$ cat src/rtl/axis_lrelu_user_sequencer.sv
// axis_lrelu_user_sequencer
//   Sits between the conv-core output stream and axis_lrelu_engine. Per layer it
//   accepts one descriptor, then tags each beat with the LReLU/maxpool tuser
//   fields: first the engine config beats, then the raster data beats. tdata is
//   a zero-latency pass-through; only tuser, tlast and handshake gating are
//   generated here.
// Ports:
//   aclk, areset           clock, synchronous active-high reset
//   cfg_*                  layer descriptor (valid/ready handshake, accepted in IDLE only)
//   s_axis_*               conv-core output stream (tlast is checked, never forwarded)
//   m_axis_*               stream to the engine with generated tuser/tlast
//   busy                   state is not IDLE
//   err_last               sticky: upstream tlast disagreed with generated tlast
module axis_lrelu_user_sequencer #(
    parameter int unsigned DATA_WIDTH        = 256,
    parameter int unsigned BITS_CONV_CORE    = 3,
    parameter int unsigned DIM_BITS          = 10,
    parameter int unsigned PASS_BITS         = 8,
    parameter int unsigned CONFIG_BEATS_3X3  = 21,
    parameter int unsigned CONFIG_BEATS_1X1  = 13,
    parameter int unsigned TUSER_WIDTH_LRELU = BITS_CONV_CORE + 8
) (
    input  logic                         aclk,
    input  logic                         areset,
    input  logic                         cfg_valid,
    output logic                         cfg_ready,
    input  logic                         cfg_is_3x3,
    input  logic                         cfg_lrelu,
    input  logic                         cfg_maxpool,
    input  logic [DIM_BITS-1:0]          cfg_h_1,
    input  logic [DIM_BITS-1:0]          cfg_w_1,
    input  logic [PASS_BITS-1:0]         cfg_passes_1,
    input  logic                         s_axis_tvalid,
    output logic                         s_axis_tready,
    input  logic [DATA_WIDTH-1:0]        s_axis_tdata,
    input  logic [BITS_CONV_CORE-1:0]    s_axis_tuser,
    input  logic                         s_axis_tlast,
    output logic                         m_axis_tvalid,
    input  logic                         m_axis_tready,
    output logic [DATA_WIDTH-1:0]        m_axis_tdata,
    output logic [TUSER_WIDTH_LRELU-1:0] m_axis_tuser,
    output logic                         m_axis_tlast,
    output logic                         busy,
    output logic                         err_last
);

    localparam int unsigned CfgMax =
        (CONFIG_BEATS_3X3 > CONFIG_BEATS_1X1) ? CONFIG_BEATS_3X3 : CONFIG_BEATS_1X1;
    localparam int unsigned CfgCntW = (CfgMax > 1) ? $clog2(CfgMax) : 1;

    typedef enum logic [1:0] {StIdle, StConfig, StData} state_e;

    state_e                 state_q, state_d;
    logic [CfgCntW-1:0]     cfg_cnt_q, cfg_cnt_d;
    logic [DIM_BITS-1:0]    row_q, row_d, col_q, col_d;
    logic [PASS_BITS-1:0]   pass_q, pass_d;
    logic                   is_3x3_q, lrelu_q, maxpool_q;
    logic [DIM_BITS-1:0]    h_1_q, w_1_q;
    logic [PASS_BITS-1:0]   passes_1_q;
    logic                   err_last_q, err_last_d;

    logic cfg_hs, out_hs;
    logic row_last, col_last;
    logic [7:0] flags;

    assign busy          = (state_q != StIdle);
    assign cfg_ready     = (state_q == StIdle) && !areset;
    assign cfg_hs        = cfg_valid && cfg_ready;
    assign m_axis_tvalid = s_axis_tvalid && busy;
    assign s_axis_tready = m_axis_tready && busy;
    assign out_hs        = m_axis_tvalid && m_axis_tready;
    assign m_axis_tdata  = s_axis_tdata;
    assign err_last      = err_last_q;

    assign row_last = (row_q == h_1_q);
    assign col_last = (col_q == w_1_q);

    assign m_axis_tlast = (state_q == StData) && row_last && col_last && (pass_q == passes_1_q);

    // Upper tuser byte; only is_3x3 is meaningful during config beats.
    always_comb begin
        flags = 8'd0;
        if (state_q == StConfig) begin
            flags[0] = is_3x3_q;
        end else if (state_q == StData) begin
            flags[0] = is_3x3_q;
            flags[1] = maxpool_q && row_q[0] && col_q[0];
            flags[2] = maxpool_q && !(row_q[0] && col_q[0]);
            flags[3] = lrelu_q;
            flags[4] = (row_q == '0);
            flags[5] = row_last;
            flags[6] = (col_q == '0);
            flags[7] = col_last;
        end
    end

    assign m_axis_tuser = {flags, s_axis_tuser};

    always_comb begin
        state_d    = state_q;
        cfg_cnt_d  = cfg_cnt_q;
        row_d      = row_q;
        col_d      = col_q;
        pass_d     = pass_q;
        err_last_d = err_last_q;

        if (out_hs && (s_axis_tlast != m_axis_tlast)) begin
            err_last_d = 1'b1;
        end

        unique case (state_q)
            StIdle: begin
                if (cfg_hs) begin
                    state_d   = StConfig;
                    cfg_cnt_d = cfg_is_3x3 ? CfgCntW'(CONFIG_BEATS_3X3 - 1)
                                           : CfgCntW'(CONFIG_BEATS_1X1 - 1);
                    row_d     = '0;
                    col_d     = '0;
                    pass_d    = '0;
                end
            end
            StConfig: begin
                if (out_hs) begin
                    if (cfg_cnt_q == '0) begin
                        state_d = StData;
                    end else begin
                        cfg_cnt_d = cfg_cnt_q - 1'b1;
                    end
                end
            end
            StData: begin
                if (out_hs) begin
                    if (m_axis_tlast) begin
                        state_d = StIdle;
                    end
                    if (col_last) begin
                        col_d = '0;
                        if (row_last) begin
                            row_d  = '0;
                            pass_d = pass_q + 1'b1;
                        end else begin
                            row_d = row_q + 1'b1;
                        end
                    end else begin
                        col_d = col_q + 1'b1;
                    end
                end
            end
            default: state_d = StIdle;
        endcase
    end

    always_ff @(posedge aclk) begin
        if (areset) begin
            state_q    <= StIdle;
            cfg_cnt_q  <= '0;
            row_q      <= '0;
            col_q      <= '0;
            pass_q     <= '0;
            is_3x3_q   <= 1'b0;
            lrelu_q    <= 1'b0;
            maxpool_q  <= 1'b0;
            h_1_q      <= '0;
            w_1_q      <= '0;
            passes_1_q <= '0;
            err_last_q <= 1'b0;
        end else begin
            state_q    <= state_d;
            cfg_cnt_q  <= cfg_cnt_d;
            row_q      <= row_d;
            col_q      <= col_d;
            pass_q     <= pass_d;
            err_last_q <= err_last_d;
            if (cfg_hs) begin
                is_3x3_q   <= cfg_is_3x3;
                lrelu_q    <= cfg_lrelu;
                maxpool_q  <= cfg_maxpool;
                h_1_q      <= cfg_h_1;
                w_1_q      <= cfg_w_1;
                passes_1_q <= cfg_passes_1;
            end
        end
    end

endmodule

$ cat config.mk
export PLATFORM = asap7
export DESIGN_NAME = axis_lrelu_user_sequencer
export DESIGN_NICKNAME = d
export VERILOG_FILES = /design/src/rtl/axis_lrelu_user_sequencer.sv
export SDC_FILE = /design/constraint.sdc
export NUM_CORES = 1
export LEC_CHECK = 0
export BUFFER_PORTS_ARGS = -buffer_cell BUFx2_ASAP7_75t_R
export CAP_MARGIN = 15
export CORE_AREA = 1.2 1.2 18.2 18.4
export CORNER = BC
export CTS_CLUSTER_DIAMETER = 8
export DETAILED_ROUTE_END_ITERATION = 8
export DIE_AREA = 0 0 19.4 19.6
export PLACE_DENSITY = 0.59
export SLEW_MARGIN = 10
export SYNTH_ARGS = -nofsm -noshare
export SYNTH_HDL_FRONTEND = slang
export SYNTH_SLANG_ARGS = --single-unit
$ cat constraint.sdc
# times in ps, capacitances in fF
create_clock -name aclk -period 760 [get_ports aclk]
set_clock_uncertainty 20 [all_clocks]
set_input_delay 76 -clock aclk [delete_from_list [all_inputs] [get_ports aclk]]
set_output_delay 76 -clock aclk [all_outputs]
set_load 1 [all_outputs]
==> results.toml, run 1 <==
[yosys]
netlist_area_um2 = 71.5
syn_inst = 647
synthDistinctLibCells = 39
synth_nets = 943
ys_seq_area_share_pct = 27.3
avgSynthCellArea_um2 = 0.111
ys.flop_type = "DFFHQNx1"
yosys_warnings = 1
synthArstFlopShare_pct = 0
ys_seq_elements = 67

[route]
via_per_inst = 7.47
detail-route-antenna-nets = 0
drt_iter0_drc = 103
routed_wirelength_um = 1480
avgRoutedWirePerCell_um = 2.67
drc = 0
drt_pre_antenna_iters = 4
vias = 4140

[sta]
slew_violations = 0
hold_violations = 0
tightest_slew_ps = 155
tns_ps = 0
slew_headroom_pct = 51.4
setup-violations-final = 0
period_share_pct = 47.6
max_freq_mhz = 2770
grt_setup_unrepaired = "false"
layout_min_cycle_time_ps = 361

[worst_setup_path]
r2r_slack_ps = 461
setup.worst_path.start_class = "flop"
critPathCaptureType = "primary output"
r2r-end = "row_q[0]"
worstPathRequired_ps = 664
arrival_ps = 265
reg2reg_from = "col_q[0]"
worst-path-max-fanout = 33
critical_path_class = "flop to primary output"
reg2reg_depth = 6

[final_layout]
drive_above_1_share_pct = 36.9
area_growth_syn_to_layout_pct = -16.8
multi_input_area_um2 = 28.4
regArea_um2 = 19.5
fin_nets = 719
nFillCells = 1195
antenna_cells = 0

[run]
drv_cap = 0

[placed_design]
dp_hpwl_um = 1130
portBuffers = 50
gp_congestion = 0.514

[die]
die-height_um = 19.6
fp-row-count = 63
start_util_pct = 24.8
die_x_um = 19.4
io_pins = 569
dieArea_um2 = 380
core_um2 = 288

[grt]
grt_max_degree = 39
grt_pass1_vias = 3742
grt_overflow = 0
grt_pass1_wl_um = 2140
grt_use_total_pct = 4.55

[power]
peakVddDrop_mv = 1.08
p_clk_share_pct = 35.2
switching_share_pct = 27.2
power_mw = 0.323
p_seq_share_pct = 46.8
powerDensity_mw_per_mm2 = 5420
leakagePower_nw = 36.2
power_frac_comb_pct = 18.1
intPower_mw = 0.235
p_sw_mw = 0.0877

[min_path]
hold_class = "input pin to flop"
min_delay_path_depth = 2
min_from = "cfg_h_1[3]"
worstHoldEndpoint = "h_1_q[3]"

[clocking]
clockBufferDepth = 2
cts_resized = 0
clkTransAtPathRegs_ps = 18
htreeDepth = 3
postCtsSetupRepairBufs = 0
clk_latency_ps = 48
cts_root_buffer = "BUFx4"
cts_tree = "done"
cts-buffers-inserted = 9
cts_sinks = 67
ctsHoldBuffers = 0

[outcome]
status = "completed"
-- power by group through the flow --
stage	Combinational, mW	Clock, mW	Sequential, mW
floorplan	0.0862	0	0.153
global placement	0.0589	0	0.156
detailed placement	0.0589	0	0.156
CTS	0.0591	0.115	0.151
global route	0.0616	0.119	0.151
finish	0.0583	0.113	0.151
-- cell usage after synthesis (12+ instances only) --
cell type | instances | share of area (%)
BUFx2 | 277 | 28
DFFHQNx1 | 67 | 27
INVx1 | 51 | 3.1
AO32x1 | 31 | 5.1
XNOR2x2 | 26 | 5.8
AND3x1 | 19 | 2.3
AND2x2 | 16 | 2.0
OAI21x1 | 15 | 2.4
OR3x1 | 15 | 1.8
XOR2x2 | 15 | 3.4
NAND2x1 | 14 | 1.7
AND4x1 | 12 | 1.7
OA211x2 | 12 | 2.0
OR4x1 | 12 | 1.7
-- metal layers --
metal | routed length, µm | share of wire, % | global-route usage [%]
M7 | 5 | 0.34 | 0.119
M6 | 66 | 4.5 | 2.50
M5 | 166 | 11 | 2.84
M4 | 186 | 13 | 2.70
M3 | 521 | 35 | 6.82
M2 | 532 | 36 | 8.95
-- kinds of logic after synthesis --
kind of cell | share of synthesized area (%)
DFF | 27.3
AOI/OAI and AO/OA | 15.5
and+or+nand+nor | 14.6
xor gates and xnor gates | 9.68
buffers and inverters | 33.0
-- critical path: stages, from the launching register on --
cell and delay, ps:
DFFHQNx1 59, INVx1 28, NAND2x1 73, OR4x1 30, INVx1 6, BUFx2 14
-- flip-flops by register name, indices dropped and copies added (netlist names), 2 cells and up --
register,flops
row_q,10
state_q,2
col_q,10
h_1_q,10
w_1_q,10
pass_q,8
passes_1_q,8
cfg_cnt_q,5
-- placed cells by master (no fill, tap or decap), types with 14 or more instances in the layout --
cell type / netlist / routed
AND2x2: 16 / 16
AND3x1: 19 / 19
AO32x1: 31 / 31
BUFx2: 277 / 50
DFFHQNx1: 67 / 67
INVx1: 51 / 51
NAND2x1: 14 / 14
OAI21x1: 15 / 15
OR3x1: 15 / 15
XNOR2x2: 26 / 26
XOR2x2: 15 / 15
-- worst max-delay path by stage --
stage	start	end
6_report	state_q[1]	m_axis_tuser[4]
5_1_grt	state_q[1]	m_axis_tuser[4]
4_1_cts	state_q[1]	m_axis_tuser[4]
3_5_place_dp	areset	row_q[0]
3_3_place_gp	areset	row_q[0]
2_1_floorplan	areset	col_q[9]
-- metrics by stage --
stage | hold WS (ps) | cell area (µm²) | std cells | util, % | setup slack, ps
global route | 18.4 | 59.5 | 554 | 20.6 | 384
detailed placement | 23.6 | 57.5 | 538 | 19.9 | 432
finish | 21.7 | 59.5 | 554 | 20.6 | 399
CTS | 20.2 | 59.5 | 554 | 20.6 | 398
global placement | 23.4 | 57.5 | 538 | 19.9 | 435
floorplan | 22.5 | 71.5 | 647 | - | 496
-- final cells by class --
cell class                      count  area share [%]
Tap cell                          126            6.17
Timing Repair Buffer               50            6.12
Clock inverter                      4           0.563
Sequential cell                    67            32.8
Multi-Input combinational cell    244            47.7
Inverter                           51            3.75
Clock buffer                       12            2.86
Note: power is estimated with default switching activity, not from simulation.
==> run 2, diff against run 1 <==
- PLACE_DENSITY: 0.59 -> 0.61
- clock period: 760 -> 290 ps (I/O delays scaled with it)
==> run 2 against run 1 <==
  * Non-clock buffer count is 122 higher
  * Final cell count is 22% higher
  * Power grew to 2.9 times the previous value
  * Global-route usage is 0.14 points higher
  * Worst setup slack worse by 390 ps
  * Hold slack worse by 20 ps
  * Critical path type unchanged
  * Largest cell class unchanged
  * Largest power group unchanged
==> results.toml, run 2 (synthesis results as in run 1) <==
[outcome]
status = "completed"

[route]
routed_wirelength_um = 1520
avgRoutedWirePerCell_um = 2.24
via_per_inst = 6.95
routedLengthm2_um = 542
detail-route-antenna-nets = 0
drt_iter0_drc = 130
wl_m4_um = 177
drc = 0
routed-wl-m3_um = 578
drt_pre_antenna_iters = 3
vias = 4697

[worst_setup_path]
cpMaxStageDelayCell = "DFFHQNx1"
r2r_slack_ps = 28
reg2reg_depth = 8
setup.worst_path.start_class = "flop"
arrival_ps = 231
reg2reg_from = "col_q[0]"
cp_common_cell = "AND4x1"
slowest_delay_ps = 40
r2r-end = "row_q[9]"
worst-path-max-fanout = 6
worstPathRequired_ps = 241
critical_path_class = "flop to primary output"
critPathCaptureType = "primary output"
cp_cell_sequence = "BUFx3 > XNOR2x2 > AND4x1 > AND4x1 > AND2x2 > AND3x1 > BUFx2"

[placed_design]
place_inst = 556
placed_cell_area_um2 = 59.1
dp_hpwl_um = 1150
gp_congestion = 0.537
portBuffers = 50
post-place-ws_ps = 30.4

[clocking]
cts_tree = "done"
clockBufferDepth = 2
cts-buffers-inserted = 9
clkTransAtPathRegs_ps = 17
htreeDepth = 3
clk_latency_ps = 48
cts_root_buffer = "BUFx4"
cts_sinks = 67

[sta]
tightest_slew_ps = 92.9
fin_ws_ps = 10.2
tns_ps = 0
layout_min_cycle_time_ps = 280
hold_violations = 0
period_share_pct = 96.5
slew_violations = 0
grt_setup_unrepaired = "false"
slew_headroom_pct = 71.0
hold_slack_ps = 1.40
max_freq_mhz = 3570
setup-violations-final = 0

[grt]
grt_pass1_wl_um = 2230
grt_use_total_pct = 4.69
grt_overflow = 0
grt_max_degree = 39
grt_pass1_vias = 4262

[power]
powerDensity_mw_per_mm2 = 13400
peakVddDrop_mv = 3.28
leakagePower_nw = 44.3
power_mw = 0.928

[die]
dieArea_um2 = 380
start_util_pct = 24.8
fp-row-count = 63
die-height_um = 19.6
die_x_um = 19.4
io_pins = 569
core_um2 = 288

[min_path]
worstHoldEndpoint = "w_1_q[4]"
min_from = "cfg_w_1[4]"
min_delay_path_depth = 4
hold_class = "input pin to flop"

[final_layout]
nFillCells = 1296
fin_nets = 841
drive_above_1_share_pct = 50.9
final_common_cell = "BUFx2"
final_cell_area_um2 = 69.1
fin_util_pct = 24.0
final_cell_mix = "BUFx2 (150), DFFHQNx1 (67), INVx1 (51)"
finalNonFillerCells = 676
area_growth_syn_to_layout_pct = -3.40
antenna_cells = 0

[run]
drv_cap = 0
-- run 2: changes by cell type in the layout (fill, tap and decap cells not counted) --
cell	change
INVx6	-1
BUFx3	+22
INVx3	-2
BUFx2	+100
BUFx6f	+1
BUFx12	+2
-- run 2: area by class of cell --
class	instances	area, µm²	share of cell area [%]
Multi-Input combinational cell	244	28.4	41.1
Sequential cell	67	19.5	28.3
Timing Repair Buffer	172	12.9	18.7
Tap cell	126	3.67	5.32
Clock buffer	15	2.25	3.25
Inverter	51	2.23	3.23
Clock inverter	1	0.0729	0.105
-- run 2: timing repair --
item / CTS / global route
setup endpoints to repair: 1 / 1
setup buffers: 2 / 3
hold buffers: 98 / 1
resized for setup: 1 / 0
endpoints found under the hold margin: 36 / 1
pin swaps: 1 / 0
-- run 2: worst max-delay path, delay by kind of cell, from the launching register on --
kind,cells,cell delay (ps)
AND/OR/NAND/NOR,4,87
XOR/XNOR,1,22
flip-flops,1,40
buffers and inverters,2,34
-- run 2: worst max path at each step --
stage,from,endpoint,slack (ps)
finish,col_q[6],m_axis_tlast,10
global placement,col_q[2],row_q[9],33
CTS,col_q[6],m_axis_tlast,1
detailed placement,col_q[2],row_q[9],30
floorplan,col_q[4],row_q[9],39
global route,col_q[4],m_axis_tlast,0.9
-- run 2: metal layers --
| metal | up-vias | global-route usage [%] | share of wire (%) |
|---|---|---|---|
| M7 | - | 0 | 0 |
| M6 | 4 | 2.37 | 4.1 |
| M5 | 142 | 2.80 | 10 |
| M4 | 392 | 2.20 | 12 |
| M3 | 228 | 7.60 | 38 |
| M2 | 2238 | 9.37 | 36 |
| M1 | 1693 | - | - |
-- run 2: power breakdown --
group          internal, mW  total [mW]  switching (mW)
Combinational         0.114       0.201          0.0866
Clock                 0.203       0.335           0.132
Sequential            0.375       0.392          0.0168
Total                 0.693       0.928           0.235
==> run 3, diff against run 2 <==
- CELL_PAD_IN_SITES_DETAIL_PLACEMENT: not set -> 0
- CELL_PAD_IN_SITES_GLOBAL_PLACEMENT: not set -> 1
- CORE_AREA: 1.2 1.2 18.2 18.4 -> not set
- CORE_ASPECT_RATIO: not set -> 1.25
- CORE_MARGIN: not set -> 1.2
- CORE_UTILIZATION: not set -> 23
- DIE_AREA: 0 0 19.4 19.6 -> not set
- PLACE_DENSITY: 0.61 -> 0.79
==> run 3 against run 2 <==
  * Sequential cell count stayed put
  * Via count is 0.68% higher
  * Utilization is 1.3 points lower
  * Hold slack better by 0.077 ps
  * Routed wire length is 15% higher
  * First-iteration DRC count is 3.8% higher
  * Register-to-register slack hardly changed
  * Sequential power hardly changed
  * Power is 5.5% lower
  * Critical endpoint unchanged
==> results.toml, run 3 (synthesis results as in run 1) <==
[route]
detail-route-antenna-nets = 0
top_layer_used = "M7"
via_per_inst = 6.82
routed-wl-m3_um = 666
drt_pre_antenna_iters = 3
drt_iter0_drc = 135
drc = 0
vias = 4729
routed_wirelength_um = 1740
wl_m4_um = 210
avgRoutedWirePerCell_um = 2.51
routedLengthm2_um = 495

[final_layout]
antenna_cells = 0
drive_above_1_share_pct = 51.0
finalNonFillerCells = 693
area_growth_syn_to_layout_pct = -3.10
final_common_cell = "BUFx2"
final_cell_mix = "BUFx2 (147), DFFHQNx1 (67), INVx1 (51)"
fin_nets = 840

[placed_design]
portBuffers = 50
place_inst = 570
dp_hpwl_um = 1370
gp_congestion = 0.570
post-place-ws_ps = 30.0

[clocking]
htreeDepth = 3
clockBufferDepth = 2
clk_latency_ps = 48
clkTransAtPathRegs_ps = 18
cts_sinks = 67
cts_tree = "done"
cts_root_buffer = "BUFx4"
cts-buffers-inserted = 9

[sta]
slew_violations = 0
period_share_pct = 96.6
hold_slack_ps = 1.47
tightest_slew_ps = 90.4
fin_ws_ps = 9.93
layout_min_cycle_time_ps = 280
tns_ps = 0
max_freq_mhz = 3570
slew_headroom_pct = 71.7
grt_setup_unrepaired = "false"
hold_violations = 0
setup-violations-final = 0

[grt]
grt_pass1_wl_um = 2440
grt_use_total_pct = 5.01
grt_max_degree = 39
grt_overflow = 0
grt_pass1_vias = 4505

[die]
core_um2 = 305
die-height_um = 22.1
die_x_um = 18.2
fp-row-count = 72
dieArea_um2 = 402
start_util_pct = 23.4
io_pins = 569

[power]
peakVddDrop_mv = 3.30
p_clk_share_pct = 32.5
switching_share_pct = 27.8
powerDensity_mw_per_mm2 = 12600
leakagePower_nw = 44.2
p_sw_mw = 0.244
p_seq_share_pct = 44.7
power_frac_comb_pct = 22.8
power_mw = 0.877
intPower_mw = 0.633

[min_path]
min_delay_path_depth = 4
hold_class = "input pin to flop"
worstHoldEndpoint = "lrelu_q"
min_from = "cfg_lrelu"

[worst_setup_path]
cpMaxStageDelayCell = "DFFHQNx1"
worst-path-max-fanout = 5
worstPathRequired_ps = 241
cp_cell_sequence = "BUFx6f > XNOR2x2 > AND4x1 > AND4x2 > AND2x4 > AND3x1 > BUFx3"
critPathCaptureType = "primary output"
critical_path_class = "flop to primary output"
arrival_ps = 231
r2r_slack_ps = 28
reg2reg_from = "col_q[0]"
critPathLaunch = "col_q[0]"
slowest_delay_ps = 43
r2r-end = "row_q[9]"
setup.worst_path.start_class = "flop"
reg2reg_depth = 8

[outcome]
status = "completed"

[run]
drv_cap = 0
==> run 3: changes by cell type in the layout (fill, tap and decap cells not counted), sizes merged <==
| cell | before | now |
|---|---|---|
| INV | 52 | 55 |
| BUF | 187 | 183 |
==> run 3: timing repair <==
| action | CTS | global route |
|---|---|---|
| setup buffers | 2 | 7 |
| setup endpoints to repair | 1 | 1 |
| resized for setup | 1 | 3 |
| hold endpoints to repair | 36 | 2 |
| hold buffers | 96 | 2 |
| pin swaps | 2 | 0 |
==> run 3: stage by stage <==
| step | utilization (%) | instance area (µm²) |
|---|---|---|
| floorplan | - | 71.5 |
| global placement | 19.4 | 59.3 |
| detailed placement | 19.4 | 59.3 |
| CTS | 22.4 | 68.5 |
| global route | 22.7 | 69.3 |
| finish | 22.7 | 69.3 |
==> run 3: power by group through the flow <==
stage,combinational [mW],sequential (mW),clock (mW)
after floorplan,0.226,0.402,0
after global placement,0.164,0.405,0
after detailed placement,0.164,0.405,0
after CTS,0.199,0.392,0.290
after global routing,0.210,0.393,0.302
final,0.200,0.392,0.285
==> run 3: layout make-up <==
type                       count  area (µm²)
timing repair buffer         171        12.9
tap                          144        4.20
clock inverter                 4       0.350
multi-input combinational    244        28.5
fill                        1353         236
inverter                      51        2.23
sequential                    67        19.5
clock buffer                  12        1.59
==> run 3: worst max-delay path: cells and delay by family (launching register included) <==
| family | cells | cell delay [ps] |
|---|---|---|
| simple gates | 4 | 87 |
| xor+xnor | 1 | 20 |
| flops | 1 | 43 |
| buf+inv | 2 | 31 |
==> run 3: worst max path at each step <==
stage	end	slack [ps]
final	m_axis_tlast	10
after global routing	m_axis_tlast	0.6
after CTS	m_axis_tlast	0.4
after detailed placement	row_q[2]	30
after global placement	row_q[3]	32
after floorplan	row_q[9]	39
==> run 3: metal layers <==
metal	GRT usage [%]	up-vias
M1	-	1692
M2	8.27	2214
M3	8.20	248
M4	2.11	433
M5	5.20	122
M6	0.926	20
M7	1.41	-
